===== src/rtl/dmem_access_arbiter.sv =====
`default_nettype none
// ============================================================================
//  Module      : dmem_access_arbiter
//  Description : Shares the single data memory between the pipeline MEM stage
//                (port 0, priority) and a secondary master (port 1).
//  Revision    : 1.0 - initial release
// ============================================================================
module dmem_access_arbiter #(
   parameter int MEM_LATENCY  = 1,
   parameter int STARVE_LIMIT = 4
) (
   input  logic        clk,
   input  logic        rst_n,
   input  logic        p0_req,
   input  logic        p0_wr,
   input  logic [1:0]  p0_nbytes,
   input  logic [15:0] p0_addr,
   input  logic [15:0] p0_wdata,
   output logic        p0_done,
   output logic [15:0] p0_rdata,
   input  logic        p1_req,
   input  logic        p1_wr,
   input  logic [1:0]  p1_nbytes,
   input  logic [15:0] p1_addr,
   input  logic [15:0] p1_wdata,
   output logic        p1_done,
   output logic [15:0] p1_rdata,
   output logic        stall,
   output logic        mem_rd_en,
   output logic        mem_wr_en,
   output logic [1:0]  mem_nbytes,
   output logic [15:0] mem_addr,
   output logic [15:0] mem_wdata,
   input  logic [15:0] mem_rdata
);

   localparam logic [3:0] c_lat_load = MEM_LATENCY[3:0];
   localparam logic [3:0] c_starve   = STARVE_LIMIT[3:0];

   typedef enum logic [1:0] {
      S_IDLE   = 2'd0,
      S_ACCESS = 2'd1,
      S_DONE   = 2'd2
   } state_t;

   state_t      r_state;
   state_t      w_state_nxt;

   logic        r_owner;
   logic        r_cmd_wr;
   logic [1:0]  r_cmd_nbytes;
   logic [15:0] r_cmd_addr;
   logic [15:0] r_cmd_wdata;
   logic [3:0]  r_lat_cnt;
   logic [3:0]  r_starve_cnt;
   logic [15:0] r_p0_rdata;
   logic [15:0] r_p1_rdata;

   logic        w_any_req;
   logic        w_grant_p1;
   logic        w_start;
   logic        w_last;

   assign w_any_req  = p0_req | p1_req;
   // Port 1 wins only when alone or when port 0 has starved it long enough.
   assign w_grant_p1 = p1_req & (~p0_req | (r_starve_cnt == c_starve));
   assign w_start    = (r_state == S_IDLE) & w_any_req;
   assign w_last     = (r_state == S_ACCESS) & (r_lat_cnt == 4'd1);

   always_ff @(posedge clk) begin
      if (!rst_n) begin
         r_state <= S_IDLE;
      end else begin
         r_state <= w_state_nxt;
      end
   end

   always_comb begin
      w_state_nxt = r_state;
      case (r_state)
         S_IDLE:   if (w_any_req) w_state_nxt = S_ACCESS;
         S_ACCESS: if (w_last)    w_state_nxt = S_DONE;
         S_DONE:   w_state_nxt = S_IDLE;
         default:  w_state_nxt = S_IDLE;
      endcase
   end

   always_ff @(posedge clk) begin
      if (!rst_n) begin
         r_owner      <= 1'b0;
         r_cmd_wr     <= 1'b0;
         r_cmd_nbytes <= 2'b00;
         r_cmd_addr   <= 16'h0000;
         r_cmd_wdata  <= 16'h0000;
         r_lat_cnt    <= 4'd0;
         r_starve_cnt <= 4'd0;
         r_p0_rdata   <= 16'h0000;
         r_p1_rdata   <= 16'h0000;
      end else if (w_start) begin
         r_owner   <= w_grant_p1;
         r_lat_cnt <= c_lat_load;
         if (w_grant_p1) begin
            r_cmd_wr     <= p1_wr;
            r_cmd_nbytes <= p1_nbytes;
            r_cmd_addr   <= p1_addr;
            r_cmd_wdata  <= p1_wdata;
            r_starve_cnt <= 4'd0;
         end else begin
            r_cmd_wr     <= p0_wr;
            r_cmd_nbytes <= p0_nbytes;
            r_cmd_addr   <= p0_addr;
            r_cmd_wdata  <= p0_wdata;
            if (!p1_req) begin
               r_starve_cnt <= 4'd0;
            end else if (r_starve_cnt != c_starve) begin
               r_starve_cnt <= r_starve_cnt + 4'd1;
            end
         end
      end else if (r_state == S_ACCESS) begin
         r_lat_cnt <= r_lat_cnt - 4'd1;
         // Read data is only trusted on the final held cycle.
         if (w_last && !r_cmd_wr) begin
            if (r_owner) begin
               r_p1_rdata <= mem_rdata;
            end else begin
               r_p0_rdata <= mem_rdata;
            end
         end
      end
   end

   // A write strobes once, on the cycle the counter still holds its load value.
   assign mem_rd_en  = (r_state == S_ACCESS) & ~r_cmd_wr;
   assign mem_wr_en  = (r_state == S_ACCESS) & r_cmd_wr & (r_lat_cnt == c_lat_load);
   assign mem_nbytes = r_cmd_nbytes;
   assign mem_addr   = r_cmd_addr;
   assign mem_wdata  = r_cmd_wdata;

   assign p0_done  = (r_state == S_DONE) & ~r_owner;
   assign p1_done  = (r_state == S_DONE) & r_owner;
   assign p0_rdata = r_p0_rdata;
   assign p1_rdata = r_p1_rdata;
   assign stall    = p0_req & ~p0_done;

endmodule
`default_nettype wire


===== config.mk =====
export PLATFORM = asap7
export DESIGN_NAME = dmem_access_arbiter
export DESIGN_NICKNAME = d
export VERILOG_FILES = /design/src/rtl/dmem_access_arbiter.sv
export SDC_FILE = /design/constraint.sdc
export NUM_CORES = 1
export LEC_CHECK = 0
export ABC_AREA = 0
export BUFFER_PORTS_ARGS = -buffer_cell BUFx2_ASAP7_75t_R
export CAP_MARGIN = 20
export CORE_ASPECT_RATIO = 1.5
export CORE_UTILIZATION = 57
export CORNER = TC
export DETAILED_ROUTE_END_ITERATION = 7
export PLACE_DENSITY = 0.94
export SLEW_MARGIN = 20
export SYNTH_ARGS = -nofsm -noshare
export SYNTH_HDL_FRONTEND = slang
export SYNTH_SLANG_ARGS = --single-unit

===== constraint.sdc =====
# times in ps, capacitances in fF
create_clock -name clk -period 390 [get_ports clk]
set_input_delay 39 -clock clk [delete_from_list [all_inputs] [get_ports clk]]
set_output_delay 39 -clock clk [all_outputs]
set_load 5 [all_outputs]

==> results_dict.tcl, run 1 <==
set metrics [dict create \
    start_kind "flip-flop" \
    regArea_um2 22.7 \
    dr.first_iter.drc_count 248 \
    syn_nets 631 \
    p_leak_uw 0.0671 \
    path_clk_slew_ps 27 \
    cts_tree "built" \
    insertion_delay_ps 65 \
    vias_per_cell 7.68 \
    dpl_cell_area_um2 74.8 \
    drtAntennaViolNets 0 \
    start_util 0.585 \
    hp-class "in2reg" \
    grt_max_degree 61 \
    worst_slack_ps 21.4 \
    crit_type "reg2out" \
    placedCellCount 753 \
    p_per_area_nw_per_um2 8660 \
    nets 760 \
    final_cell_mix "160 x BUFx2, 113 x OR3x1, 78 x INVx1, 78 x DFFHQNx1, 58 x OR4x1" \
    yosysTopAreaCellShare 0.357 \
    period_minus_slack_ps 369 \
    maxSlewHeadroom 0.360 \
    grt_pass1_vias 5592 \
    cts_max_level 3 \
    dp_hpwl_um 1160 \
    yosysWarnings 1 \
    syn_inst 541 \
    place.gp.congestion 0.548 \
    grt_usage 0.122 \
    syn_to_final_growth_pct 20.4 \
    worstPathRequired_ps 351 \
    wl_um 1630 \
    stdcell_count 769 \
    wire_per_inst_um 2.12 \
    drive_gt1_frac 0.410 \
    numCtsBuffers 9 \
    maxSlewViolCount 0 \
    seq_area_frac_synth 0.357 \
    grt.overflow.total 0 \
    setup_viol 0 \
    portBuffers 160 \
    grt_pass1_wl_um 2570 \
    crit_path_max_fanout 33 \
    maxCapViolCount 0 \
    synth_cell_types 23 \
    rsz0062_at_grt "false" \
    layout_commonest_cell "BUFx2" \
    critPathArrivalTime_ps 330 \
    clkSinkCount 78 \
    post_cts_resized 0 \
    die_h_um 15.0 \
    final_core_util 0.705 \
    fin_crit_sh 0.945 \
    skew_ps 4.84 \
    peakVddDrop_mv 3.44 \
    final_area_um2 76.8 \
    timing.setup.tns_ps 0 \
    drtPass1Iterations 4 \
    num_rows 47 \
    root_buffer "BUFx4" \
    dp_slack_ps 89.4 \
    nFillCells 553 \
    vias 5904 \
    diodes 0 \
    finalHoldViolations 0 \
    netlist_area_um2 63.8 \
    status "finished, final reports clean" \
    multiInputGateArea_um2 33.0 \
    die_x_um 10.6 \
    ys_seq_elements 78 \
    yosys.area.top_type "DFFHQNx1" \
    postCtsHoldBufs 0 \
    cts_setup_buffers 0 \
    cts.path.max_buffers 2 \
    pin_count 161 \
    crit_path_end_kind "primary output" \
    synth_area_leaders "DFFHQNx1 36%, OR3x1 16%, OR4x1 9.3%" \
    route.detailed.drc 0 \
    fmax_ghz 2.71 \
    avgSynthCellArea_um2 0.118 \
    tightest_slew_ps 205 \
    core_area_um2 109 \
    die-area_um2 159 \
]
## stage by stage
step,hold slack (ps),power (uW)
after floorplan,71.9,451
after global placement,75.4,493
after detailed placement,75.5,497
after CTS,16.9,663
after global routing,14.6,678
final,16.6,665
## cell families (layout without fill, tap and decap cells)
logic type / Yosys count / after routing / share of synthesized area
flops: 78 / 78 / 0.357
simple gates: 243 / 243 / 0.368
xor+xnor: 3 / 3 / 0.00754
compound gates: 83 / 83 / 0.142
buf+inv: 134 / 268 / 0.126
## flip-flops by register name, summed over array words and instances (netlist names)
name and count:
r_lat_cnt 4, p0_rdata 16, mem_addr 16, p1_rdata 16, mem_wdata 16, r_starve_cnt 4, r_cmd_wr 1, r_owner 1
r_state 2, mem_nbytes 2
## critical path, stage by stage, from the launching register on
cell and delay (ps):
DFFHQNx1 85, INVx4 17, OR5x2 100, NOR2x1 23
BUFx2 33
## path summary, 6_finish.rpt
check | depth (start not counted) | slack [ps] | from | to
worst max-delay path | 4 | 21 | r_state[1]$_SDFFE_PN0P_ | mem_wr_en
worst min register to register | 2 | 75 | p1_rdata[13]$_SDFFE_PN0P_ | p1_rdata[13]$_SDFFE_PN0P_
worst min-delay path | 3 | 17 | p1_wdata[5] | mem_wdata[5]$_SDFFE_PN0P_
worst max register to register | 4 | 83 | r_state[1]$_SDFFE_PN0P_ | p1_rdata[7]$_SDFFE_PN0P_
## area by class of cell
cell class | count | area share
Multi-Input combinational cell | 329 | 0.430
Sequential cell | 78 | 0.296
Timing Repair Buffer | 173 | 0.167
Inverter | 79 | 0.0456
Tap cell | 94 | 0.0357
Clock buffer | 11 | 0.0203
Clock inverter | 5 | 0.00589
## power by group
group / internal, uW / total [uW] / leakage, uW / switching [uW]
Combinational: 87.8 / 209 / 0.0470 / 122
Clock: 84.6 / 177 / 0.00263 / 92.1
Sequential: 269 / 279 / 0.0174 / 10.0
## synthesized netlist by cell type
cell      number
AND4x2         1
OR5x2          2
INVx4          1
BUFx2         42
AOI21x1        2
XNOR2x2        3
AND5x1        37
OA21x2        41
NOR2x1         4
AND3x1        10
DFFHQNx1      78
OR4x1         58
BUFx6f         6
BUFx3          7
AND2x2         2
AND4x1         6
OR3x1        113
AO21x1         4
NAND2x1        7
INVx1         78
OA211x2       35
AOI211x1       1
OR4x2          3
## routing by layer
layer	GRT usage	vias up	wire, um
M7	0	-	0
M6	0	0	0
M5	0.0406	0	72
M4	0.0592	70	270
M3	0.242	576	797
M2	0.253	3013	487
M1	-	2245	-
Note: power is estimated with default switching activity, not from simulation.
==> inputs of run 2 (changes only) <==
--- a/config.mk
+++ b/config.mk
@@ -12,7 +12,9 @@
 export CORE_UTILIZATION = 57
 export CORNER = TC
 export DETAILED_ROUTE_END_ITERATION = 7
+export MAX_ROUTING_LAYER = M5
 export PLACE_DENSITY = 0.94
+export SETUP_SLACK_MARGIN = 50.0
 export SLEW_MARGIN = 20
 export SYNTH_ARGS = -nofsm -noshare
 export SYNTH_HDL_FRONTEND = slang
==> run 2 against run 1 <==
  * Routed wire length is 2.5% higher
  * Sequential share of layout area is 0.28 points lower
  * Via count is 0.85% higher
  * Clock skew is 0.94 ps lower
  * Critical path depth stayed put
  * Sequential power hardly changed
  * Non-clock buffer count is 2 higher
  * Critical path type unchanged
  * Critical endpoint unchanged
==> results_dict.tcl, run 2 (same netlist as run 1, synthesis figures left out) <==
set metrics [dict create \
    grt_pass1_wl_um 2620 \
    crit_path_start "r_state[1]$_SDFFE_PN0P_" \
    core_area_um2 109 \
    period_minus_slack_ps 315 \
    rsz0062_at_grt "false" \
    critPathArrivalTime_ps 276 \
    dr.first_iter.drc_count 274 \
    wire_per_inst_um 2.16 \
    setup_viol 0 \
    maxSlewViolCount 0 \
    dp_slack_ps 90.7 \
    cts.path.max_buffers 2 \
    insertion_delay_ps 64 \
    stdcell_count 772 \
    layout_commonest_cell "BUFx2" \
    timing.setup.tns_ps 0 \
    drtAntennaViolNets 0 \
    final_cell_mix "160 x BUFx2, 113 x OR3x1, 78 x INVx1" \
    root_buffer "BUFx4" \
    diodes 0 \
    portBuffers 160 \
    finalHoldViolations 0 \
    die_x_um 10.6 \
    use_m4 0.0525 \
    hp-class "in2reg" \
    r2r_end "mem_addr[8]$_SDFFE_PN0P_" \
    r2r_slack_ps 97 \
    nets 763 \
    grtUsagem2 0.265 \
    dp_hpwl_um 1170 \
    drive_gt1_frac 0.413 \
    wl_um 1670 \
    die_h_um 15.0 \
    numCtsBuffers 9 \
    syn_to_final_growth_pct 21.6 \
    worst_slack_ps 74.9 \
    route.detailed.drc 0 \
    skew_ps 3.90 \
    crit_path_max_fanout 8 \
    place.gp.congestion 0.606 \
    start_util 0.585 \
    drtPass1Iterations 4 \
    cts_tree "built" \
    worstPathRequired_ps 351 \
    vias 5954 \
    hold_slack_ps 17.9 \
    peakVddDrop_mv 2.93 \
    fmax_ghz 3.17 \
    tightest_slew_ps 241 \
    fin_crit_sh 0.808 \
    crit_type "reg2out" \
    status "finished, final reports clean" \
    grt_pass1_vias 5628 \
    p_per_area_nw_per_um2 8840 \
    placedCellCount 753 \
    die-area_um2 159 \
    clkSinkCount 78 \
    vias_per_cell 7.71 \
    maxCapViolCount 0 \
    start_kind "flip-flop" \
    grt_max_degree 61 \
    grt_usage 0.162 \
    crit_path_end_kind "primary output" \
    pin_count 161 \
    num_rows 47 \
    path_clk_slew_ps 29 \
    fin_total_pwr_uw 685 \
    maxSlewHeadroom 0.248 \
    critPathCapture "mem_wr_en" \
    globalRoute.busiestLayer "M2" \
    cts_max_level 3 \
    r2r-start "r_state[0]$_SDFFE_PN0P_" \
    reg2regPathDepth 5 \
    p_leak_uw 0.0680 \
    grt.overflow.total 0 \
    gr-usage-m3 0.253 \
]
-- run 2: critical path, cell delays in order, from the launching register on --
cell      delay [ps]
DFFHQNx2          79
INVx4             16
OR5x2             70
NOR2x1            16
BUFx2             30
-- run 2: report_power, final --
group / total, uW / leakage (uW) / internal [uW] / switching (uW)
combinational: 211 / 0.0475 / 89.0 / 122
sequential: 279 / 0.0175 / 269 / 10.6
clock: 195 / 0.00307 / 103 / 92.1
total: 685 / 0.0680 / 460 / 225
-- run 2: area by class of cell --
class	instances	area [um^2]
Fill cell	555	31.4
Tap cell	94	2.74
Timing Repair Buffer	175	13.0
Sequential cell	78	22.8
Clock inverter	4	0.569
Inverter	79	3.50
Multi-Input combinational cell	330	33.1
Clock buffer	12	1.91
-- run 2: through the flow --
stage | cell area (um^2) | utilization
final | 77.6 | 0.712
after detailed placement | 74.8 | 0.686
after floorplan | 63.8 | -
after CTS | 77.4 | 0.710
after global placement | 74.8 | 0.686
after global routing | 77.6 | 0.712
-- run 2: worst min path at each step --
| stage | start | end | slack (ps) | cells past startpoint |
|---|---|---|---|---|
| floorplan | p1_addr[10] | mem_addr[10]$_SDFFE_PN0P_ | 72 | 2 |
| global placement | p1_rdata[6]$_SDFFE_PN0P_ | p1_rdata[6]$_SDFFE_PN0P_ | 75 | 2 |
| detailed placement | p1_rdata[3]$_SDFFE_PN0P_ | p1_rdata[3]$_SDFFE_PN0P_ | 76 | 2 |
| CTS | p1_wdata[14] | mem_wdata[14]$_SDFFE_PN0P_ | 17 | 3 |
| global route | p1_wdata[14] | mem_wdata[14]$_SDFFE_PN0P_ | 14 | 3 |
| finish | p1_addr[8] | mem_addr[8]$_SDFFE_PN0P_ | 18 | 3 |
-- run 2: layer usage --
layer	share of wire	vias up	routed length, um
M2	0.31	3060	523
M7	0	-	0
M6	0	0	0
M5	0.040	0	67
M1	-	2255	-
M4	0.15	76	252
M3	0.49	563	825
-- run 2: timing repair --
item	4_1_cts	5_1_grt
setup endpoints to repair	1	1
cloned	1	0
hold buffers	0	0
resized for setup	1	0
setup buffers	0	2
pin swaps	1	1
==> inputs of run 3 (changes only) <==
--- a/config.mk
+++ b/config.mk
@@ -5,15 +5,15 @@
 export SDC_FILE = /design/constraint.sdc
 export NUM_CORES = 1
 export LEC_CHECK = 0
-export ABC_AREA = 0
+export ABC_AREA = 1
 export BUFFER_PORTS_ARGS = -buffer_cell BUFx2_ASAP7_75t_R
 export CAP_MARGIN = 20
 export CORE_ASPECT_RATIO = 1.5
-export CORE_UTILIZATION = 57
+export CORE_UTILIZATION = 47
 export CORNER = TC
 export DETAILED_ROUTE_END_ITERATION = 7
 export MAX_ROUTING_LAYER = M5
-export PLACE_DENSITY = 0.94
+export PLACE_DENSITY = 0.84
 export SETUP_SLACK_MARGIN = 50.0
 export SLEW_MARGIN = 20
 export SYNTH_ARGS = -nofsm -noshare
==> constraint.sdc (replaced) <==
# times in ps, capacitances in fF
create_clock -name clk -period 261 [get_ports clk]
set_input_delay 26.1 -clock clk [delete_from_list [all_inputs] [get_ports clk]]
set_output_delay 26.1 -clock clk [all_outputs]
set_load 5 [all_outputs]
==> run 3 against run 2 <==
  * Combinational power grew to 3.9 times the previous value
  * Final cell count is 23% higher
  * Highest routed layer unchanged
  * Sequential cell count stayed put
  * Largest power group is now combinational logic
==> results_dict.tcl, run 3 <==
set metrics [dict create \
    status "finished, final reports clean" \
    peakVddDrop_mv 6.90 \
    netlist_area_um2 62.8 \
    yosys.area.top_type "DFFHQNx1" \
    syn_inst 479 \
    fin_total_pwr_uw 1560 \
    fmax_ghz 3.93 \
    vias_per_cell 6.16 \
    p_per_area_nw_per_um2 15100 \
    synth.most_common_cell "DFFHQNx1" \
    drtAntennaViolNets 0 \
    final_cell_mix "308 x BUFx2, 78 x DFFHQNx1, 75 x OAI21x1" \
    die_x_um 11.4 \
    syn_nets 569 \
    grt_pass1_wl_um 2970 \
    crit_path_max_fanout 2 \
    placedCellCount 732 \
    regArea_um2 22.7 \
    worst_slack_ps 6.43 \
    stdcell_count 951 \
    r2r-start "r_state[0]$_SDFFE_PN0P_" \
    route.detailed.drc 0 \
    nFillCells 459 \
    drive_gt1_frac 0.593 \
    crit_path_end_kind "primary output" \
    clkSinkCount 78 \
    cts_tree "built" \
    dp_hpwl_um 1030 \
    pin_count 161 \
    numCtsBuffers 9 \
    grt_max_degree 34 \
    cts.path.max_buffers 2 \
    dr.first_iter.drc_count 64 \
    maxSlewHeadroom 0.724 \
    maxCapViolCount 0 \
    timing.setup.tns_ps 0 \
    tightest_slew_ps 88.2 \
    path_clk_slew_ps 27 \
    drtPass1Iterations 4 \
    rsz0062_at_grt "true" \
    insertion_delay_ps 64 \
    r2r_end "mem_addr[1]$_SDFFE_PN0P_" \
    whs_path_depth 4 \
    grt_usage 0.164 \
    maxSlewViolCount 0 \
    wl_m4_um 178 \
    dp_slack_ps 15.2 \
    core_area_um2 132 \
    yosysTopAreaCellShare 0.362 \
    nets 932 \
    yosysWarnings 1 \
    hp-class "in2reg" \
    ys_seq_elements 78 \
    p_leak_uw 0.103 \
    setup_viol 0 \
    vias 5856 \
    diodes 0 \
    holdPathEnd "mem_addr[4]$_SDFFE_PN0P_" \
    synthTopCellsByCount "78 x DFFHQNx1, 76 x INVx1, 75 x OAI21x1" \
    place.gp.congestion 0.582 \
    synth_cell_types 23 \
    wl_m2_um 656 \
    synthFlopType "DFFHQNx1" \
    hold_start "p1_addr[4]" \
    cts_max_level 3 \
    wire_per_inst_um 2.21 \
    finalHoldViolations 0 \
    die_h_um 16.2 \
    syn_to_final_growth_pct 64.9 \
    die-area_um2 185 \
    multiInputGateArea_um2 37.1 \
    seq_area_frac_synth 0.362 \
    start_util 0.476 \
    num_rows 52 \
    reg2regPathDepth 8 \
    avgSynthCellArea_um2 0.131 \
    r2r_slack_ps 17 \
    portBuffers 160 \
    crit_type "reg2out" \
    start_kind "flip-flop" \
    grt.overflow.total 0 \
    wl_m3_um 1160 \
    period_minus_slack_ps 255 \
    root_buffer "BUFx4" \
    skew_ps 4.71 \
    fin_crit_sh 0.975 \
    synth_area_leaders "DFFHQNx1 36%, OAI21x1 14%, NAND3x1 8.7%" \
    wl_um 2100 \
    grt_pass1_vias 5842 \
    worstPathRequired_ps 235 \
    final_core_util 0.785 \
    layout_commonest_cell "BUFx2" \
    async_flop_share 0 \
    critPathArrivalTime_ps 228 \
]
run 3: worst max-delay path by stage:
stage                                      start                  endpoint  slack (ps)  cells past startpoint
floorplan           r_starve_cnt[2]$_SDFFE_PN0P_  mem_addr[0]$_SDFFE_PN0P_          33                      7
global placement    r_starve_cnt[2]$_SDFFE_PN0P_  mem_addr[7]$_SDFFE_PN0P_          20                      7
detailed placement  r_starve_cnt[2]$_SDFFE_PN0P_  mem_addr[0]$_SDFFE_PN0P_          15                      7
CTS                         r_owner$_SDFFE_PN0P_                     stall           9                      3
global route             r_state[1]$_SDFFE_PN0P_                 mem_wr_en          -2                      5
finish                   r_state[1]$_SDFFE_PN0P_                 mem_wr_en           6                      5
run 3: layout make-up:
type	count	share of cell area
clock inverter	2	0.00141
multi-input combinational	290	0.358
clock buffer	14	0.0163
sequential	78	0.220
tap	104	0.0293
timing repair buffer	383	0.339
inverter	80	0.0363
run 3: report_power, final:
group          switching (uW)  leakage, uW  internal [uW]
Combinational             464       0.0834            365
Sequential               29.1       0.0174            452
Clock                     128      0.00229            121
run 3: cell families (layout without fill, tap and decap cells):
| group | after synthesis | count (layout) | synth area share |
|---|---|---|---|
| compound gates | 149 | 149 | 0.261 |
| xor+xnor | 2 | 2 | 0.00511 |
| buf+inv | 111 | 479 | 0.106 |
| flops | 78 | 78 | 0.362 |
| simple gates | 139 | 139 | 0.267 |
run 3: per-stage QoR:
step / cell area (um^2) / hold WS, ps
2_1_floorplan: 63.4 / 31.4
3_3_place_gp: 77.0 / 51.5
3_5_place_dp: 77.0 / 52.3
4_1_cts: 98.8 / 0.0150
5_1_grt: 104 / -1.52
6_report: 104 / 1.74
run 3: what timing repair did:
action                                 CTS  global route
hold buffers                           137            12
gates resized for setup                112            46
endpoints found under the hold margin   69            10
pin swaps                               25            20
setup buffers                           27             9
cloned                                  15             3
setup endpoints to repair               80            84
run 3: critical path: stages (launching register included):
cell	delay (ps)
DFFHQNx1	62
INVx2	16
NOR2x2	16
BUFx6f	20
AND3x1	25
BUFx3	25
run 3: layer usage:
| metal | share of wire | global-route usage |
|---|---|---|
| M3 | 0.55 | 0.292 |
| M7 | 0 | - |
| M5 | 0.049 | 0.0391 |
| M6 | 0 | - |
| M2 | 0.31 | 0.237 |
| M4 | 0.085 | 0.0378 |
